This run uses the IHP SG13G2 PDK with a modified .lib file. The gates' delay, capacitance and power values were changed, so the results differ from those of the original IHP SG13G2. The other PDK files (.lef, .gds, wire RC) are unchanged.

$ cat src/rtl/fifo_wr_arb_pkg.sv
// Shared types and constants for the FIFO write-port arbiter.
// The optional statistics counters are enabled by FIFO_WR_ARB_STAT_EN.
package fifo_wr_arb_pkg;

    localparam int DW_DEF = 32;
    localparam int LW_DEF = 2;
    localparam int STAT_W = 8;

    // 2'b11 is unused and recovers to IDLE
    typedef enum logic [1:0] {
        IDLE   = 2'b00,
        BURST0 = 2'b01,
        BURST1 = 2'b10
    } state_t;

endpackage

$ cat src/rtl/fifo_wr_arb_ns.sv
// Combinational next-state, burst-counter and round-robin logic for fifo_wr_arb.
// state | meaning: IDLE = no owner, BURST0 = producer 0 owns port, BURST1 = producer 1 owns port
module fifo_wr_arb_ns
    import fifo_wr_arb_pkg::*;
#(
    parameter int LW = LW_DEF
) (
    input  state_t          state_i,
    input  logic [LW-1:0]   beat_cnt_i,
    input  logic            last_i,
    input  logic            req0_i,
    input  logic [LW-1:0]   len0_i,
    input  logic            req1_i,
    input  logic [LW-1:0]   len1_i,
    input  logic            fifo_full_i,
    output state_t          state_o,
    output logic [LW-1:0]   beat_cnt_o,
    output logic            last_o,
    output logic            abort_o
);

    logic do_arb;
    logic arb_last;

    always_comb begin
        state_o    = IDLE;
        beat_cnt_o = beat_cnt_i;
        last_o     = last_i;
        abort_o    = 1'b0;
        do_arb     = 1'b0;
        arb_last   = last_i;

        case (state_i)
            IDLE: do_arb = 1'b1;
            BURST0: begin
                if (!req0_i) begin
                    last_o  = 1'b0;
                    abort_o = 1'b1;
                end else if (fifo_full_i) begin
                    state_o = BURST0;
                end else if (beat_cnt_i != '0) begin
                    state_o    = BURST0;
                    beat_cnt_o = beat_cnt_i - LW'(1);
                end else begin
                    last_o   = 1'b0;
                    arb_last = 1'b0;
                    do_arb   = 1'b1;
                end
            end
            BURST1: begin
                if (!req1_i) begin
                    last_o  = 1'b1;
                    abort_o = 1'b1;
                end else if (fifo_full_i) begin
                    state_o = BURST1;
                end else if (beat_cnt_i != '0) begin
                    state_o    = BURST1;
                    beat_cnt_o = beat_cnt_i - LW'(1);
                end else begin
                    last_o   = 1'b1;
                    arb_last = 1'b1;
                    do_arb   = 1'b1;
                end
            end
            default: state_o = IDLE;
        endcase

        // On a tie the producer not served last wins
        if (do_arb) begin
            if (req0_i && (!req1_i || arb_last)) begin
                state_o    = BURST0;
                beat_cnt_o = len0_i;
            end else if (req1_i) begin
                state_o    = BURST1;
                beat_cnt_o = len1_i;
            end else begin
                state_o = IDLE;
            end
        end
    end

endmodule

$ cat src/rtl/fifo_wr_arb.sv
// Two-producer round-robin write-port arbiter with burst lock for the 8-entry FIFO.
// Define FIFO_WR_ARB_STAT_EN to add saturating beat and stall counters.
module fifo_wr_arb
    import fifo_wr_arb_pkg::*;
#(
    parameter int DW = DW_DEF,
    parameter int LW = LW_DEF
) (
    input  logic            clk,
    input  logic            reset,
    input  logic            req0,
    input  logic [LW-1:0]   len0,
    input  logic [DW-1:0]   din0,
    input  logic            req1,
    input  logic [LW-1:0]   len1,
    input  logic [DW-1:0]   din1,
    input  logic            fifo_full,
    output logic            gnt0,
    output logic            gnt1,
    output logic            fifo_wr_en,
    output logic [DW-1:0]   fifo_din,
    output logic            abort
`ifdef FIFO_WR_ARB_STAT_EN
    ,
    output logic [STAT_W-1:0] beats0,
    output logic [STAT_W-1:0] beats1,
    output logic [STAT_W-1:0] stall_cnt
`endif
);

    state_t          state_q, state_d;
    logic [LW-1:0]   beat_cnt_q, beat_cnt_d;
    logic            last_q, last_d;
    logic            abort_q, abort_d;

    fifo_wr_arb_ns #(.LW(LW)) u_ns (
        .state_i     (state_q),
        .beat_cnt_i  (beat_cnt_q),
        .last_i      (last_q),
        .req0_i      (req0),
        .len0_i      (len0),
        .req1_i      (req1),
        .len1_i      (len1),
        .fifo_full_i (fifo_full),
        .state_o     (state_d),
        .beat_cnt_o  (beat_cnt_d),
        .last_o      (last_d),
        .abort_o     (abort_d)
    );

    always_ff @(posedge clk) begin
        if (reset) begin
            state_q    <= IDLE;
            beat_cnt_q <= '0;
            last_q     <= 1'b1;
            abort_q    <= 1'b0;
        end else begin
            state_q    <= state_d;
            beat_cnt_q <= beat_cnt_d;
            last_q     <= last_d;
            abort_q    <= abort_d;
        end
    end

    // Grants are masked while reset is held so the write port is quiet from time zero
    assign gnt0       = (state_q == BURST0) && !reset;
    assign gnt1       = (state_q == BURST1) && !reset;
    assign fifo_wr_en = ((gnt0 && req0) || (gnt1 && req1)) && !fifo_full;
    assign fifo_din   = gnt1 ? din1 : (gnt0 ? din0 : '0);
    assign abort      = abort_q;

`ifdef FIFO_WR_ARB_STAT_EN
    logic [STAT_W-1:0] beats0_q, beats1_q, stall_q;

    always_ff @(posedge clk) begin
        if (reset) begin
            beats0_q <= '0;
            beats1_q <= '0;
            stall_q  <= '0;
        end else begin
            if (fifo_wr_en && gnt0 && (beats0_q != '1))
                beats0_q <= beats0_q + STAT_W'(1);
            if (fifo_wr_en && gnt1 && (beats1_q != '1))
                beats1_q <= beats1_q + STAT_W'(1);
            if ((gnt0 || gnt1) && fifo_full && (stall_q != '1))
                stall_q <= stall_q + STAT_W'(1);
        end
    end

    assign beats0    = beats0_q;
    assign beats1    = beats1_q;
    assign stall_cnt = stall_q;
`endif

endmodule

$ cat config.mk
export PLATFORM = ihp-sg13g2
export DESIGN_NAME = fifo_wr_arb
export DESIGN_NICKNAME = d
export VERILOG_FILES = /design/src/rtl/fifo_wr_arb_pkg.sv /design/src/rtl/fifo_wr_arb_ns.sv /design/src/rtl/fifo_wr_arb.sv
export SDC_FILE = /design/constraint.sdc
export NUM_CORES = 1
export LEC_CHECK = 0
export ABC_CLOCK_PERIOD_IN_PS = 1200
export BUFFER_PORTS_ARGS = -buffer_cell sg13g2_buf_2
export CAP_MARGIN = 20
export CORE_MARGIN = 18
export CORE_UTILIZATION = 41
export DETAILED_ROUTE_END_ITERATION = 8
export LIB_FILES = /design/modified/sg13g2_stdcell_typ_1p20V_25C.lib
export PLACE_DENSITY_LB_ADDON = 0.25
export SYNTH_ARGS = -nofsm -noshare
export SYNTH_HDL_FRONTEND = slang
export SYNTH_SLANG_ARGS = --single-unit
$ cat constraint.sdc
create_clock -name clk -period 1.2 [get_ports clk]
set_input_delay 0.12 -clock clk [delete_from_list [all_inputs] [get_ports clk]]
set_output_delay 0.12 -clock clk [all_outputs]
set_load 0.01 [all_outputs]
$ cat ihp-sg13g2_excerpts/config.mk
# Some lines of ihp-sg13g2/config.mk
# The design's config.mk overrides what is set with ?=.
export DONT_USE_CELLS += \
sg13g2_lgcp_1 \
sg13g2_sighold \
sg13g2_slgcp_1 \
sg13g2_dfrbp_2
export IO_PLACER_V ?= Metal2
export IO_PLACER_H ?= Metal3
export MIN_ROUTING_LAYER    ?= Metal2
export MAX_ROUTING_LAYER    ?= Metal5
$ cat ihp-sg13g2_excerpts/tech.lef
# Some lines of ihp-sg13g2/lef/sg13g2_tech.lef
LAYER Metal2
  TYPE ROUTING ;
  DIRECTION VERTICAL ;
  PITCH 0.48 ;
  WIDTH 0.20 ;
END Metal2
LAYER Metal3
  TYPE ROUTING ;
  DIRECTION HORIZONTAL ;
  PITCH 0.42 ;
  WIDTH 0.20 ;
END Metal3
LAYER Metal4
  TYPE ROUTING ;
  DIRECTION VERTICAL ;
  PITCH 0.48 ;
  WIDTH 0.20 ;
END Metal4
LAYER Metal5
  TYPE ROUTING ;
  DIRECTION HORIZONTAL ;
  PITCH 0.42 ;
  WIDTH 0.20 ;
END Metal5
# Some lines of ihp-sg13g2/lef/sg13g2_stdcell.lef
SITE CoreSite
  CLASS CORE ;
  SIZE 0.48 BY 3.78 ;
END CoreSite
$ cat ihp-sg13g2_excerpts/setRC.tcl
# Some lines of ihp-sg13g2/setRC.tcl
# kohm/um and pF/um, for estimates until the routed wires are extracted.
set_layer_rc -layer Metal2 -resistance 2.53519E-03 -capacitance 1.69121E-04
set_layer_rc -layer Metal3 -resistance 1.54329E-03 -capacitance 1.82832E-04
set_layer_rc -layer Metal4 -resistance 6.31424E-04 -capacitance 1.66454E-04
set_layer_rc -layer Metal5 -resistance 6.84051E-04 -capacitance 8.57431E-05
set_wire_rc -signal -resistance 2.07259E-03 -capacitance 1.73072E-04
set_wire_rc -clock -resistance 2.48603E-03 -capacitance 1.44812E-04
$ cat ihp-sg13g2_excerpts/modified/cells.lib
/* modified .lib: these are not the original PDK's values */
/* Excerpt of the modified library that the flow read. It holds, for a selection of cell families,
   the type with the most instances after synthesis (run 1). Some cells of the worst setup path
   after layout (run 1) are included. Some of that path's arcs have their delay table, with only the
   index points near the path's slews and loads. Where several tables fit an arc's edges, the
   slowest sets its delay; tables that set no delay on this path are left out. Further tables are
   examples, with their first few index points only. Everything else is left out. */
/* /design/modified/sg13g2_stdcell_typ_1p20V_25C.lib (modified) */
library (sg13g2_stdcell_typ_1p20V_25C) {
  delay_model : table_lookup;
  capacitive_load_unit (1,pf);
  leakage_power_unit : "1pW";
  time_unit : "1ns";
  voltage_unit : "1V";
  input_threshold_pct_fall : 50;
  input_threshold_pct_rise : 50;
  nom_voltage : 1.2;
  output_threshold_pct_fall : 50;
  output_threshold_pct_rise : 50;
  slew_lower_threshold_pct_fall : 20;
  slew_lower_threshold_pct_rise : 20;
  slew_upper_threshold_pct_fall : 80;
  slew_upper_threshold_pct_rise : 80;
  power_lut_template (POWER_7x7ds1) {
    variable_1 : input_transition_time;
    variable_2 : total_output_net_capacitance;
  }
  lu_table_template (TIMING_DELAY_7x7ds1) {
    variable_1 : input_net_transition;
    variable_2 : total_output_net_capacitance;
  }
  power_lut_template (passive_POWER_7x1ds1) {
    variable_1 : input_transition_time;
  }
  cell (sg13g2_a22oi_1) {
    area : 10.8486;
    cell_leakage_power : 138.865;
    pin (Y) {
      direction : "output";
      function : "!((A1*A2)+(B1*B2))";
      timing () {
        related_pin : "B1";
        timing_sense : negative_unate;
        timing_type : combinational;
        when : "(A1 * !A2)";
        cell_fall (TIMING_DELAY_7x7ds1) {
          index_1 ("0.0966, 0.174");
          index_2 ("0.001, 0.0234");
          values ( \
            "0.0351399, 0.0916785", \
            "0.0436048, 0.108732" \
          );
        }
      }
      internal_power () {
        related_pin : "B2";
        rise_power (POWER_7x7ds1) {
          index_1 ("0.0186, 0.0966");
          index_2 ("0.001, 0.0234, 0.039");
          values ( \
            "0.00264795, 0.00289799, 0.00288592", \
            "0.00237698, 0.00266661, 0.00272843" \
          );
        }
      }
    }
    pin (A1) {
      direction : "input";
      capacitance : 0.00387951;
    }
    pin (A2) {
      direction : "input";
      capacitance : 0.00386961;
    }
    pin (B1) {
      direction : "input";
      capacitance : 0.00379734;
    }
    pin (B2) {
      direction : "input";
      capacitance : 0.00376924;
    }
  }
  cell (sg13g2_and2_1) {
    area : 9.072;
    cell_leakage_power : 93.5748;
    pin (X) {
      direction : "output";
      function : "(A*B)";
      timing () {
        related_pin : "A";
        timing_sense : positive_unate;
        timing_type : combinational;
        cell_rise (TIMING_DELAY_7x7ds1) {
          index_1 ("0.0186, 0.0966, 0.174");
          index_2 ("0.001, 0.0234");
          values ( \
            "0.0656345, 0.133731", \
            "0.0975023, 0.166563", \
            "0.118415, 0.188293" \
          );
        }
      }
    }
    pin (A) {
      direction : "input";
      capacitance : 0.00259341;
    }
    pin (B) {
      direction : "input";
      capacitance : 0.00258684;
    }
  }
  cell (sg13g2_buf_2) {
    area : 9.072;
    pin (X) {
      direction : "output";
      function : "A";
      timing () {
        related_pin : "A";
        timing_sense : positive_unate;
        timing_type : combinational;
        cell_rise (TIMING_DELAY_7x7ds1) {
          index_1 ("0.0186, 0.0966");
          index_2 ("0.001, 0.0468, 0.078");
          values ( \
            "0.056629, 0.127464, 0.171667", \
            "0.0944435, 0.16637, 0.210524" \
          );
        }
      }
    }
    pin (A) {
      direction : "input";
      capacitance : 0.00371935;
    }
  }
  cell (sg13g2_buf_8) {
    area : 23.5872;
    cell_leakage_power : 561.079;
    pin (X) {
      direction : "output";
      function : "A";
    }
    pin (A) {
      direction : "input";
      capacitance : 0.0121634;
    }
  }
  cell (sg13g2_dfrbpq_1) {
    area : 48.9888;
    cell_leakage_power : 306.31;
    pin (Q) {
      direction : "output";
      function : "IQ";
      timing () {
        related_pin : "CLK";
        timing_sense : non_unate;
        timing_type : rising_edge;
        cell_rise (TIMING_DELAY_7x7ds1) {
          index_1 ("0.0186, 0.0966");
          index_2 ("0.0234, 0.039, 0.0648");
          values ( \
            "0.150658, 0.180113, 0.228985", \
            "0.176597, 0.206131, 0.254759" \
          );
        }
      }
    }
    pin (CLK) {
      direction : "input";
      capacitance : 0.00321283;
      internal_power () {
        rise_power (passive_POWER_7x1ds1) {
          index_1 ("0.0186, 0.0966");
          values ( \
            "0.00629668, 0.00607648" \
          );
        }
      }
    }
    pin (D) {
      direction : "input";
      capacitance : 0.00164676;
    }
    pin (RESET_B) {
      direction : "input";
      capacitance : 0.00590053;
    }
    ff (IQ,IQN) {
      clear : "RESET_B'";
      clocked_on : "CLK";
      next_state : "D";
    }
  }
  cell (sg13g2_inv_1) {
    area : 5.4432;
    cell_leakage_power : 51.6626;
    pin (Y) {
      direction : "output";
      function : "!(A)";
      timing () {
        related_pin : "A";
        timing_sense : negative_unate;
        timing_type : combinational;
        cell_fall (TIMING_DELAY_7x7ds1) {
          index_1 ("0.0186, 0.0966, 0.174");
          index_2 ("0.001, 0.0234");
          values ( \
            "0.0151117, 0.0548326", \
            "0.03016, 0.089566", \
            "0.0383092, 0.11544" \
          );
        }
      }
      internal_power () {
        related_pin : "A";
        rise_power (POWER_7x7ds1) {
          index_1 ("0.0186, 0.0966, 0.174");
          index_2 ("0.001, 0.0234, 0.039");
          values ( \
            "0.000895838, 0.00115199, 0.00114847", \
            "0.000895573, 0.0010094, 0.00105463", \
            "0.00100383, 0.000976538, 0.00100386" \
          );
        }
      }
    }
    pin (A) {
      direction : "input";
      capacitance : 0.00369901;
    }
  }
  cell (sg13g2_mux2_1) {
    area : 18.144;
    cell_leakage_power : 206.925;
    pin (X) {
      direction : "output";
      function : "(!S*A0)+(S*A1)";
      timing () {
        related_pin : "A0";
        timing_sense : positive_unate;
        timing_type : combinational;
        cell_rise (TIMING_DELAY_7x7ds1) {
          index_1 ("0.0186, 0.0966");
          index_2 ("0.001, 0.0234, 0.039");
          values ( \
            "0.0645429, 0.122237, 0.158501", \
            "0.0935559, 0.151521, 0.187865" \
          );
        }
      }
    }
    pin (A0) {
      direction : "input";
      capacitance : 0.00375374;
    }
    pin (A1) {
      direction : "input";
      capacitance : 0.00389422;
    }
    pin (S) {
      direction : "input";
      capacitance : 0.00681792;
    }
  }
  cell (sg13g2_nand3_1) {
    area : 9.072;
    cell_leakage_power : 88.0566;
    pin (Y) {
      direction : "output";
      function : "!(A*B*C)";
      timing () {
        related_pin : "A";
        timing_sense : negative_unate;
        timing_type : combinational;
        cell_rise (TIMING_DELAY_7x7ds1) {
          index_1 ("0.0186, 0.0966");
          index_2 ("0.001, 0.0234, 0.039");
          values ( \
            "0.026131, 0.0911749, 0.135279", \
            "0.0502801, 0.135015, 0.180537" \
          );
        }
      }
    }
    pin (A) {
      direction : "input";
      capacitance : 0.0037437;
    }
    pin (B) {
      direction : "input";
      capacitance : 0.00391234;
    }
    pin (C) {
      direction : "input";
      capacitance : 0.00387292;
    }
  }
  cell (sg13g2_nor2_1) {
    area : 7.2576;
    cell_leakage_power : 93.7036;
    pin (Y) {
      direction : "output";
      function : "!(A+B)";
    }
    pin (A) {
      direction : "input";
      capacitance : 0.00301027;
    }
    pin (B) {
      direction : "input";
      capacitance : 0.00288987;
    }
  }
  cell (sg13g2_nor3_2) {
    area : 16.3296;
    pin (Y) {
      direction : "output";
      function : "!(A+B+C)";
      timing () {
        related_pin : "A";
        timing_sense : negative_unate;
        timing_type : combinational;
        cell_rise (TIMING_DELAY_7x7ds1) {
          index_1 ("0.0186, 0.0966");
          index_2 ("0.001, 0.0468, 0.078");
          values ( \
            "0.0453833, 0.178433, 0.267689", \
            "0.0616788, 0.196216, 0.285795" \
          );
        }
      }
    }
    pin (A) {
      direction : "input";
      capacitance : 0.00570209;
    }
    pin (B) {
      direction : "input";
      capacitance : 0.00569428;
    }
    pin (C) {
      direction : "input";
      capacitance : 0.00551613;
    }
  }
  cell (sg13g2_o21ai_1) {
    area : 9.072;
    cell_leakage_power : 125.374;
    pin (Y) {
      direction : "output";
      function : "!((A1+A2)*B1)";
      timing () {
        related_pin : "A1";
        timing_sense : negative_unate;
        timing_type : combinational;
        cell_rise (TIMING_DELAY_7x7ds1) {
          index_1 ("0.0186, 0.0966, 0.174");
          index_2 ("0.001, 0.0234, 0.039");
          values ( \
            "0.035426, 0.118522, 0.175422", \
            "0.0505346, 0.135697, 0.192746", \
            "0.0603585, 0.150395, 0.207653" \
          );
        }
      }
    }
    pin (A1) {
      direction : "input";
      capacitance : 0.00431558;
    }
    pin (A2) {
      direction : "input";
      capacitance : 0.00427597;
    }
    pin (B1) {
      direction : "input";
      capacitance : 0.00410833;
    }
  }
  cell (sg13g2_or2_1) {
    area : 9.072;
    cell_leakage_power : 88.4691;
    pin (X) {
      direction : "output";
      function : "(A+B)";
      timing () {
        related_pin : "A";
        timing_sense : positive_unate;
        timing_type : combinational;
        cell_rise (TIMING_DELAY_7x7ds1) {
          index_1 ("0.0186, 0.0966");
          index_2 ("0.001, 0.0234");
          values ( \
            "0.038893, 0.0844153", \
            "0.064536, 0.110419" \
          );
        }
      }
    }
    pin (A) {
      direction : "input";
      capacitance : 0.00325875;
    }
    pin (B) {
      direction : "input";
      capacitance : 0.0030322;
    }
  }
  cell (sg13g2_tiehi) {
    area : 7.2576;
    cell_leakage_power : 34.8397;
    pin (L_HI) {
      direction : "output";
      function : "1";
    }
  }
}
# results with the modified .lib
## Word level (Yosys, flattened, before mapping)

Index checks and enable logic that the tools add are counted.
W data, S select, Z words.

| word-level totals | value |
|---|---|
| output and inout bits | 36 |
| register bits | 6 |

| operators by class | value |
|---|---|
| reductions and logical operators | 14 |
| add/sub/neg operators | 1 |
| muxes and demuxes | 38 |
| equality and inequality tests | 2 |

Operator list:

| cell | count |
|---|---|
| $mux W32 | 2 |
| $mux W2 | 15 |
| $mux W1 | 15 |
| $pmux W2 S2 | 2 |
| $logic_and A1 B1 Y1 | 6 |
| $pmux W1 S2 | 3 |
| $reduce_bool A2 Y1 | 2 |
| $logic_not A1 Y1 | 3 |
| $pmux W1 S3 | 1 |
| $eq A2 B1 Y1 const B | 1 |
| $eq A2 B2 Y1 const B | 1 |
| $logic_not A2 Y1 | 1 |
| $logic_or A1 B1 Y1 | 2 |
| $sub A2 B1 Y2 const B | 1 |

## Depth between registers and ports, before layout

Gate-level depths: netlist (run 1).

| logic depth | value |
|---|---|
| depth in word-level cells | 9 |
| gate-level depth with buffers | 7 |

## Cells and area by module

Synthesis (run 1) repeated with hierarchy kept, for this count alone.

| second synthesis, totals | value |
|---|---|
| cell total of the unflattened synthesis | 188 |
| area total of the unflattened synthesis | 2371.3 µm² |

By module, submodules not included:

| module | area each (µm²) | cells each | times used |
|---|---|---|---|
| fifo_wr_arb | 1850.7 | 135 | 1 |
| fifo_wr_arb_ns | 520.6 | 53 | 1 |

## Least setup slack after synthesis (run 1)

OpenSTA, ideal clock, no wires.

| path | value |
|---|---|
| kind | register to output |
| start | register state_q[0] |
| end | output fifo_din[22] |
| arrival time | 0.633 ns |
| stages on the path, launching flop included | 8 |
| setup slack | 0.447 ns |
| required time | 1.080 ns |
| path through | dfrbpq_1 > inv_1 > nand2_1 > nor2_1 > buf_8 > buf_8 > a22oi_1 > inv_1 |

| on the way | value |
|---|---|
| elaborated cells on any way between the ends | 6 |
| classes of those cells | 2 x eq/ne; 2 x mux; 2 x reduce/logical |

RTL lines:

| what | RTL line | RTL |
|---|---|---|
| from (decl) | fifo_wr_arb.sv:31 | `state_t state_q, state_d;` |
| from (signal assigned) | fifo_wr_arb.sv:58 | `state_q <= state_d;` |
| $eq A2 B2 Y1 | fifo_wr_arb.sv:67 | `assign gnt1 = (state_q == BURST1) && !reset;` |
| $logic_and A1 B1 Y1 | fifo_wr_arb.sv:67 |  |
| via gnt1 | fifo_wr_arb.sv:19 | `output logic gnt1,` |
| $mux W32 | fifo_wr_arb.sv:69 | `assign fifo_din = gnt1 ? din1 : (gnt0 ? din0 : '0);` |
| to (decl) | fifo_wr_arb.sv:21 | `output logic [DW-1:0] fifo_din,` |

The timed path passes the listed nets, and every way through them passes these cells.

## Worst setup path after layout (run 1)

| path | value |
|---|---|
| start | register state_q[0] |
| end | output fifo_din[10] |

| on the way | value |
|---|---|
| longest elaborated chain between the ends | 4 |
| elaborated cells on any way between the ends | 6 |
| classes of those cells | 2 x eq/ne; 2 x mux; 2 x reduce/logical |

RTL lines:

| what | RTL line | RTL |
|---|---|---|
| $eq A2 B1 Y1 | fifo_wr_arb.sv:66 | `assign gnt0 = (state_q == BURST0) && !reset;` |
| $logic_and A1 B1 Y1 | fifo_wr_arb.sv:66 |  |
| $mux W32 | fifo_wr_arb.sv:69 |  |
| $mux W32 * | fifo_wr_arb.sv:69 |  |

Mark *: on every way between the ends. The rest lies on a longest branch, timed or not.

## Cells and area after synthesis (run 1), for the excerpt's cell types

Instances and area:

| cell | count | area (µm²) |
|---|---|---|
| inv_1 | 37 | 201.4 |
| a22oi_1 | 36 | 390.5 |
| o21ai_1 | 10 | 90.7 |
| nor2_1 | 9 | 65.3 |
| nand3_1 | 7 | 63.5 |
| dfrbpq_1 | 6 | 293.9 |
| buf_8 | 6 | 141.5 |
| or2_1 | 3 | 27.2 |
| nor3_2 | 2 | 32.7 |
| buf_2 | 2 | 18.1 |
| mux2_1 | 1 | 18.1 |
| and2_1 | 1 | 9.1 |
| tiehi | 1 | 7.3 |
| other types (11) | 27 | 266.7 |
| all cells | 148 | 1626.2 |

## Slew, load and delay along the final worst setup path (run 1)

Loads are pin plus wire capacitance. Wire resistance can move a delay away from a plain table lookup.

| start of the path | value |
|---|---|
| kind | register to output |
| clock arrival at the launching flip-flop | 0.1537 ns |

Arc by arc:

| cell | pins | transitions | wire delay to the input (ns) | input transition (ns) | load (pF) | arc delay (ns) |
|---|---|---|---|---|---|---|
| dfrbpq_1 | CLK->Q | rise->rise | 0.0000 | 0.0453 | 0.0272 | 0.1666 |
| inv_1 | A->Y | rise->fall | 0.0001 | 0.0791 | 0.0232 | 0.0812 |
| nor3_2 | A->Y | fall->rise | 0.0001 | 0.0645 | 0.0381 | 0.1630 |
| buf_1 | A->X | rise->rise | 0.0007 | 0.1722 | 0.0383 | 0.2137 |
| a22oi_1 | B1->Y | rise->fall | 0.0007 | 0.1635 | 0.0058 | 0.0561 |
| inv_1 | A->Y | fall->rise | 0.0000 | 0.0402 | 0.0048 | 0.0288 |
| buf_2 | A->X | rise->rise | 0.0000 | 0.0234 | 0.0148 | 0.0803 |

| end of the path | value |
|---|---|
| arrival time | 0.9452 ns |
| required time | 1.0800 ns |
| setup slack | 0.1348 ns |

# results with the modified .lib
==> summary.md, run 1 <==
| Metric | Value |
|---|---|
| Die area | 9800 sq um |
| CTS H-tree lvls | 1 |
| Die W | 99.0 um |
| Final core utilization | 69.4% |
| Least-Margin Pin Slew | 0.172 ns |
| Overall Global Routing Usage | 8.13% |
| CTS root buf | buf_2 |
| Critical Path Fanout Max | 8 |
| PortBufs | 108 |
| N_taps | 0 |
| Initial antenna violation count | 0 |
| Filler cell count | between 200 and 250 |
| Core area | 3770 sq um |
| Final WL | 6.12 mm |
| Relative max-transition margin | between 90% and 100% |
| Final-report hold violation count | 0 |
| WL/cell | 22.7 um |
| I/O pin count | 109 |
| Yosys warns | 1 |
| Cell Pwr Density | 208 nW/um^2 |
| Global-route wire length before repair | just under 9 mm |
| Status | finished, final reports clean |
| Dpl hpwl | 5.45 mm |
| Vias per Instance | 5.15 |
| Crit. End Element | output port |
| DR iter-0 viols | 85 |
| Post-Syn Area | 1630 sq um |
| Metal3 WL | 2.93 mm |
| Worst vdd rail ir drop | about 2.2 mV |
| Vias | 1,390 |
| Max Slew Vio Count | 0 |
| Setup Buffers After CTS | 0 |
| Metal4 WL | 72 um |
| Grt total ovfl | 0 |
| Area delta synth->final | 61.0% |
| Row count | 16 |
| Starting density of the core | 43.1% |
| Final TNS setup | 0 ns |
| Ant. Diodes | 0 |
| Routability cong. | 0.525 |
| Worst-skew pair later-pin latency | 0.15 ns |
| Seq cells post-synth | 6 |
| Leakage | 0.0598 uW |
| Post-Syn Instances | about 150 |
| Fin crit share | 88.8% |
| Synth unique cells | 24 |
| Clock Skew | 0.00606 ns |
| Sink Count | 6 |
| RSZ-0062 raised after global routing | no |
| Worst path required time | 1.08 ns |
| Worst Hold Class | input pin to register |
| Final antenna-violating net count | 0 |
| Vias in the first global route | roughly 1,300 |
| Metal2 Wirelength | just over 3 mm |
| Final net count | 345 |
| Largest net degree at the start of global routing | 9 |
| Critical path class | register to output port |
| Syn_area_per_cell | 11.0 sq um |
| Clock Pin Slew Worst Setup and Hold Paths | 0.05 ns |
| Startpoint type of the worst setup path | register |
| CTS buffer count | 3 |
| Layout cell share with drive strength beyond 1 | between 40 and 50% |
| CTS tree | done |
| Seq/Total Area, Yosys | 18.1% |
| FMAX | 0.939 GHz |
| Endpoints failing setup | 0 |
| Final Critical Period | 1.07 ns |
| Die height | 99.0 um |
| Max-Cap Viols | 0 |
| Max-fanout violation count | 0 |
| DRC viols | 0 |
| CTS max path bufs | 2 |
| Hold slack | 0.157 ns |
| Detailed Routing Iterations Pass 1 | 4 |
| Crit path DAT | 0.95 ns |
==> worst paths after layout <==
| check | from | end | slack [ns] | cells after the start |
|---|---|---|---|---|
| worst max-delay path | state_q[0] | fifo_din[10] | 0.13 | 6 |
| worst max register to register | state_q[1] | beat_cnt_q[0] | 0.28 | 6 |
| worst min-delay path | len1[1] | beat_cnt_q[1] | 0.16 | 3 |
| worst min register to register | last_q | last_q | 0.23 | 2 |
==> synth_stat cells <==
cell type	instances	area, sq um
nand3_1	7	63.5
a21oi_1	5	45.4
a22oi_1	36	391
nor3_1	1	9.07
nand3b_1	2	25.4
nor4_1	1	10.9
mux2_1	1	18.1
inv_1	37	201
a221oi_1	1	14.5
o21ai_1	10	90.7
or3_1	2	25.4
buf_8	6	142
dfrbpq_1	6	294
nand2b_2	1	14.5
nor2b_1	5	45.4
tiehi	1	7.26
buf_2	2	18.1
and2_1	1	9.07
nor2_1	9	65.3
nand2_1	5	36.3
nor3_2	2	32.7
buf_1	2	14.5
a21o_1	2	25.4
or2_1	3	27.2
==> cell usage in the layout, fill, tap and decap left out <==
cell      instances
a21o_1            2
a21oi_1           5
a221oi_1          1
a22oi_1          36
and2_1            1
buf_1            14
buf_2           113
dfrbpq_1          6
inv_1            37
mux2_1            1
nand2_1           5
nand2b_2          1
nand3_1           7
nand3b_1          2
nor2_1            8
nor2_2            1
nor2b_1           5
nor3_1            1
nor3_2            2
nor4_1            1
o21ai_1          10
or2_1             3
or3_1             2
tiehi             6
==> state kept, by name, summed over array words and instances (netlist names) <==
name	cells
abort	1
beat_cnt_q	2
last_q	1
state_q	2
==> area by class of cell <==
| class | count | area, sq um | share of cell area, % |
|---|---|---|---|
| clock buffers | 3 | 27.2 | 1.04 |
| inverters | 37 | 201 | 7.69 |
| multi-input cells | 94 | 954 | 36.4 |
| flip-flops and latches | 6 | 294 | 11.2 |
| tie cells | 6 | 43.5 | 1.66 |
| repair buffers | 124 | 1100 | 42.0 |
==> logic make-up (layout without fill, tap and decap cells) <==
logic type,Yosys count,count (layout),share of synthesized area [%]
other cells,1,6,0.446
compound gates,54,54,34.8
mux,1,1,1.12
flops,6,6,18.1
simple gates,39,39,22.4
buf+inv,47,164,23.1
==> worst max-delay path, stage by stage, from the launching register on <==
cell and delay [ns]:
dfrbpq_1 0.17, inv_1 0.08, nor3_2 0.16, buf_1 0.21, a22oi_1 0.06, inv_1 0.03, buf_2 0.08
==> layer usage <==
metal	track usage, %	share of wire, %	vias up
Metal4	0	1.2	0
Metal3	13.1	48	15
Metal5	0	0	-
Metal1	-	-	749
Metal2	20.3	51	626
==> per-stage QoR <==
stage / instance area, sq um / total power, uW / instances / setup slack [ns]
final: 2620 / 544 / 270 / 0.135
after CTS: 2610 / 542 / 270 / 0.0447
after global placement: 2590 / 456 / 267 / 0.247
after floorplan: 1660 / 342 / 153 / 0.447
after global routing: 2620 / 587 / 270 / 0.0441
after detailed placement: 2590 / 459 / 267 / 0.217
==> timing repair <==
action / 4_1_cts / 5_1_grt
hold buffers: 0 / 0
endpoints found under the hold margin: 0 / 0
gates resized for setup: 0 / 3
endpoints found under the setup margin: 0 / 20
==> where the power goes <==
group          internal (uW)  switching [uW]
registers                165            14.6
clock network           30.0            50.1
logic                    107             177
Note: power is estimated with default switching activity, not from simulation.
==> inputs of run 2 (changes only) <==
ABC_CLOCK_PERIOD_IN_PS = 850   (was 1200)
CORE_UTILIZATION = 34   (was 41)
clock period = 0.85 ns   (was 1.2 ns; I/O delays follow)
# results with the modified .lib
==> summary.md, run 2 (synthesized netlist as in run 1, its figures left out) <==
| Metric | Value |
|---|---|
| Clock Skew | 0.00496 ns |
| Setup WS post-layout | -0.0278 ns |
| Row count | 18 |
| Grt total ovfl | 0 |
| Clock Pin Slew Worst Setup and Hold Paths | 0.05 ns |
| CTS max path bufs | 2 |
| Vias per Instance | 5.03 |
| Final core utilization | 63.7% |
| Post-route design area | 2970 sq um |
| # hold bufs at CTS | 0 |
| Worst vdd rail ir drop | about 1.4 mV |
| Max-Cap Viols | 0 |
| Die area | 11,100 sq um |
| Final-report hold violation count | 0 |
| Hold path endpoint | beat_cnt_q[0] |
| Flop-to-flop setup slack | 0.06 ns |
| Ant. Diodes | 0 |
| Detailed Routing Iterations Pass 1 | 4 |
| Largest net degree at the start of global routing | 9 |
| Metal3 WL | 3.34 mm |
| Hold Path Depth | 3 |
| Most frequent cells in the layout | buf_2, a22oi_1, inv_1 |
| Status | complete, but fails checks |
| Max-fanout violation count | 0 |
| Crit Reg-Reg Endpoint | beat_cnt_q[1] |
| Worst Hold Class | input pin to register |
| Hold Path Origin | len0[0] |
| Crit path DAT | slightly below 0.8 ns |
| Vias | between 1,000 and 1,500 |
| Largest registers | beat_cnt_q: 2 flops, state_q: 2 flops |
| Leakage | approximately 0.090 uW |
| Reg2Reg Depth | 7 |
| DRC viols | 0 |
| Area delta synth->final | 82.7% |
| CTS buffer count | 3 |
| Final Critical Period | about 0.88 ns |
| Max Slew Vio Count | 0 |
| Starting density of the core | 34.8% |
| Final antenna-violating net count | 0 |
| Metal4 WL | 47 um |
| Dpl hpwl | ~5.5 mm |
| Least-Margin Pin Slew | around 0.16 ns |
| CTS H-tree lvls | 1 |
| CTS tree | done |
| DR iter-0 viols | 66 |
| WL/cell | 22.7 um |
| Final WL | 6.48 mm |
| Startpoint type of the worst setup path | register |
| FMAX | 1.14 GHz |
| Core area | 4670 sq um |
| Sink Count | 6 |
| Critical Path Fanout Max | 7 |
| Routability cong. | approximately 0.51 |
| Vias in the first global route | 1,437 |
| Critical path class | register to output port |
| Placed Area | 2660 sq um |
| Initial antenna violation count | 0 |
| Relative max-transition margin | 93.7% |
| Most common cell after layout, fill and taps aside | buf_2 |
| Crit. End Element | output port |
| Die height | 105 um |
| CTS root buf | buf_2 |
| Metal2 Wirelength | 3.09 mm |
| Worst path required time | 0.76 ns |
| R2R Path Start | state_q[1] |
| Layout cell share with drive strength beyond 1 | 46.7% |
| Cell Pwr Density | 284 nW/um^2 |
| Global-route wire length before repair | between 9 and 10 mm |
| RSZ-0062 raised after global routing | yes |
| Overall Global Routing Usage | 7.56% |
| Fin crit share | 103% |
| Die W | 105 um |
| Endpoints failing setup | 30 |
| Final net count | 360 |
| PortBufs | 108 |
| Violations in the final reports | setup timing |
| N_taps | 0 |
| Worst-skew pair later-pin latency | 0.16 ns |
| I/O pin count | 109 |
-- run 2: layout make-up --
type | count | area [sq um]
multi-input combinational | 94 | 958
tie | 6 | 43.5
clock buffer | 3 | 27.2
inverter | 37 | 207
timing repair buffer | 139 | 1440
fill | 270 | 1700
sequential | 6 | 298
-- run 2: metal layers --
| metal | GRT usage, % | vias up | share of wire, % |
|---|---|---|---|
| Metal2 | 17.7 | 631 | 48 |
| Metal1 | - | 785 | - |
| Metal3 | 13.1 | 17 | 52 |
| Metal4 | 0 | 0 | 0.73 |
| Metal5 | 0 | - | 0 |
-- run 2: power breakdown --
group / total, uW / switching (uW) / internal [uW]
combinational: 469 / 276 / 193
sequential: 255 / 20.9 / 234
clock: 120 / 77.1 / 42.5
total: 843 / 374 / 470
-- run 2: worst max-delay path by stage --
stage | from | to | cells past startpoint
after floorplan | state_q[0] | fifo_din[22] | 7
after global placement | state_q[1] | fifo_din[30] | 7
after detailed placement | state_q[0] | fifo_din[24] | 6
after CTS | state_q[0] | fifo_din[14] | 7
after global routing | state_q[0] | fifo_din[14] | 7
final | state_q[0] | fifo_din[13] | 8
-- run 2: metrics by stage --
| step | power (uW) | hold WS [ns] | setup slack (ns) | TNS [ns] | std cells |
|---|---|---|---|---|---|
| 2_1_floorplan | 483 | 0.122 | 0.132 | 0 | 153 |
| 6_report | 843 | 0.122 | -0.0278 | -0.455 | 285 |
| 4_1_cts | 830 | 0.118 | -0.0243 | -0.306 | 284 |
| 5_1_grt | 904 | 0.124 | -0.0875 | -2.07 | 285 |
| 3_3_place_gp | 664 | 0.190 | 0.0416 | 0 | 271 |
| 3_5_place_dp | 664 | 0.194 | 0.0237 | 0 | 271 |
-- run 2: critical path, stage by stage, from the launching register on --
cell and delay (ns):
dfrbpq_2 0.15, inv_4 0.03, nand2_2 0.05, nor2_2 0.05, buf_8 0.11, buf_16 0.09, a22oi_1 0.03, inv_1 0.03
buf_2 0.09
-- run 2: repair_timing --
action,4_1_cts,5_1_grt
setup endpoints to repair,35,33
pin swaps,12,21
setup buffers,10,1
resized for setup,22,5
==> inputs of run 3 (changes only) <==
CORE_UTILIZATION = 40   (was 34)
SYNTH_HIERARCHICAL = 1   (was not set)
# results with the modified .lib
==> summary.md, run 3 <==
| Metric | Value |
|---|---|
| Relative max-transition margin | 92.4% |
| Cell Pwr Density | 260 nW/um^2 |
| Post-Syn Area | 2370 sq um |
| Ant. Diodes | 0 |
| Net Sw Frac | 41.5% |
| Global-route wire length before repair | 11.2 mm |
| Vias per Instance | 5.54 |
| RSZ-0062 raised after global routing | yes |
| Area contributors post-synth | nand3b_1, a21oi_1, dfrbpq_1, buf_16, buf_8 |
| Crit. End Element | output port |
| Metal4 WL | 183 um |
| Critical path class | register to output port |
| Metal2 Wirelength | between 4 and 5 mm |
| Crit path DAT | 0.84 ns |
| Combinational fraction of design power | 59.2% |
| Most frequent cells in the layout | buf_2, nand3b_1, a21oi_1 |
| Clock Pin Slew Worst Setup and Hold Paths | 0.03 ns |
| Largest net degree at the start of global routing | 9 |
| Startpoint type of the worst setup path | register |
| WL/cell | roughly 24 um |
| Worst path required time | 0.76 ns |
| Setup WS post-layout | -0.0716 ns |
| CTS root buf | buf_4 |
| Flop-to-flop setup slack | 0.02 ns |
| Endpoints failing setup | 26 |
| Row count | 20 |
| Pwr Total | 995 uW |
| Worst vdd rail ir drop | 19.2 mV |
| Core area | 5770 sq um |
| Critical Path Fanout Max | 8 |
| Die height | 113 um |
| Die W | approximately 110 um |
| Fin crit share | 108% |
| Most common cell after layout, fill and taps aside | buf_2 |
| Area delta synth->final | 61.3% |
| Final WL | slightly below 8 mm |
| Power share of the clock group | 15.3% |
| CTS H-tree lvls | 1 |
| Yosys top cell area share | 36.4% |
| R2R Path Start | state_q[0] |
| Max-Cap Viols | 0 |
| Syn_area_per_cell | between 10 and 15 sq um |
| Final antenna-violating net count | 0 |
| Sink Count | 6 |
| Hold slack | approximately 0.10 ns |
| Flop pwr share | between 20 and 30% |
| Dpl hpwl | 6.45 mm |
| Initial antenna violation count | 0 |
| Hold Path Depth | 4 |
| Max-fanout violation count | 0 |
| N_taps | 0 |
| Final net count | ~400 |
| Filler cell count | 307 |
| Worst-skew pair later-pin latency | about 0.16 ns |
| Max Slew Vio Count | 0 |
| Seq/Total Area, Yosys | 12.4% |
| Violations in the final reports | setup timing |
| Int Power | 582 uW |
| Vias | 1,818 |
| Vias in the first global route | 1,716 |
| Post-synth top flop | dfrbpq_1 |
| NetSw | just over 400 uW |
| Crit Reg-Reg Endpoint | beat_cnt_q[0] |
| Hold Path Origin | len0[0] |
| Seq cells post-synth | 6 |
| Metal3 WL | 3.21 mm |
| Final Critical Period | 0.922 ns |
| Clock Skew | between 0.002 and 0.0025 ns |
| Count leader, synth | nand3b_1 |
| Hold path endpoint | beat_cnt_q[0] |
| CTS tree | done |
| Synth unique cells | 27 |
| PortBufs | between 100 and 150 |
| I/O pin count | between 100 and 150 |
| Die area | around 13,000 sq um |
| Final core utilization | 66.3% |
| Leading area contributor after synthesis | nand3b_1 |
| Dpl ws | between 0.04 and 0.05 ns |
| Top cells by count, synth | nand3b_1, a21oi_1, o21ai_1 |
| Overall Global Routing Usage | under 10% |
| CTS buffer count | 3 |
| Leakage | ~0.11 uW |
| # hold bufs at CTS | 0 |
| Reg2Reg Depth | 7 |
| DR iter-0 viols | 108 |
| FMAX | 1.09 GHz |
| Layout cell share with drive strength beyond 1 | 44.8% |
| Largest registers | beat_cnt_q: 2 flops, state_q: 2 flops |
| Yosys warns | 4 |
| Routability cong. | 0.549 |
| Least-Margin Pin Slew | 0.190 ns |
| Post-Syn Instances | 188 |
| Worst Hold Class | input pin to register |
| Starting density of the core | 41.1% |
| Grt total ovfl | 0 |
| DRC viols | 0 |
| Status | complete, but fails checks |
| Detailed Routing Iterations Pass 1 | 4 |
| CTS max path bufs | 2 |
| Final-report hold violation count | 0 |
==> run 3: cell count changes after synthesis, moves of 4 or more <==
| cell | change |
|---|---|
| a21oi_1 | +32 |
| a22oi_1 | -33 |
| buf_2 | +4 |
| inv_1 | -31 |
| nand3_1 | -5 |
| nand3b_1 | +66 |
| nor2_1 | -4 |
==> run 3: metal layers <==
layer	share of wire (%)	GRT usage (%)
Metal5	0	0
Metal4	2.3	0
Metal3	41	10.9
Metal2	57	21.3
==> run 3: logic make-up (layout without fill, tap and decap cells) <==
group,count (synthesis),after routing,synth area share [%]
buffers and inverters,26,161,16.5
and+or+nand+nor,101,101,49.1
AOI/OAI and AO/OA,54,54,21.7
DFF,6,6,12.4
other,1,6,0.306
==> run 3: worst max-delay path by stage <==
stage	start	end	slack, ns	cells after the start
2_1_floorplan	state_q[1]	beat_cnt_q[0]	0.05	7
3_3_place_gp	state_q[1]	fifo_din[13]	0.06	5
3_5_place_dp	state_q[1]	fifo_din[13]	0.04	5
4_1_cts	state_q[0]	fifo_din[4]	-0.03	5
5_1_grt	state_q[0]	fifo_din[0]	-0.12	5
6_report	state_q[0]	fifo_din[0]	-0.07	5
==> run 3: final cells by class <==
cell class	count	area [sq um]	share of cell area (%)
repair buffers	152	1720	45.0
multi-input cells	155	1690	44.1
flip-flops and latches	6	298	7.78
clock buffers	3	43.5	1.14
tie cells	6	43.5	1.14
inverters	6	32.7	0.854
==> run 3: stage by stage <==
step / TNS [ns] / area, sq um / cells
2_1_floorplan: 0 / 2410 / 193
3_3_place_gp: 0 / 3390 / 318
3_5_place_dp: 0 / 3390 / 318
4_1_cts: -0.493 / 3690 / 323
5_1_grt: -1.82 / 3820 / 328
6_report: -0.516 / 3820 / 328
==> run 3: worst max-delay path, stage by stage, from the launching register on <==
cell	delay, ns
dfrbpq_2	0.20
buf_16	0.12
buf_16	0.07
nand3b_1	0.12
a21oi_1	0.06
buf_2	0.10
==> run 3: power groups by stage <==
stage	clock network, uW	registers [uW]	logic [uW]
floorplan	0	250	323
detailed placement	0	249	500
CTS	157	254	554
global placement	0	248	493
finish	152	254	588
global route	171	256	640
==> run 3: what timing repair did <==
| item | in CTS | in global routing |
|---|---|---|
| setup buffers | 3 | 6 |
| pin swaps | 17 | 20 |
| setup endpoints to repair | 31 | 35 |
| resized for setup | 35 | 11 |
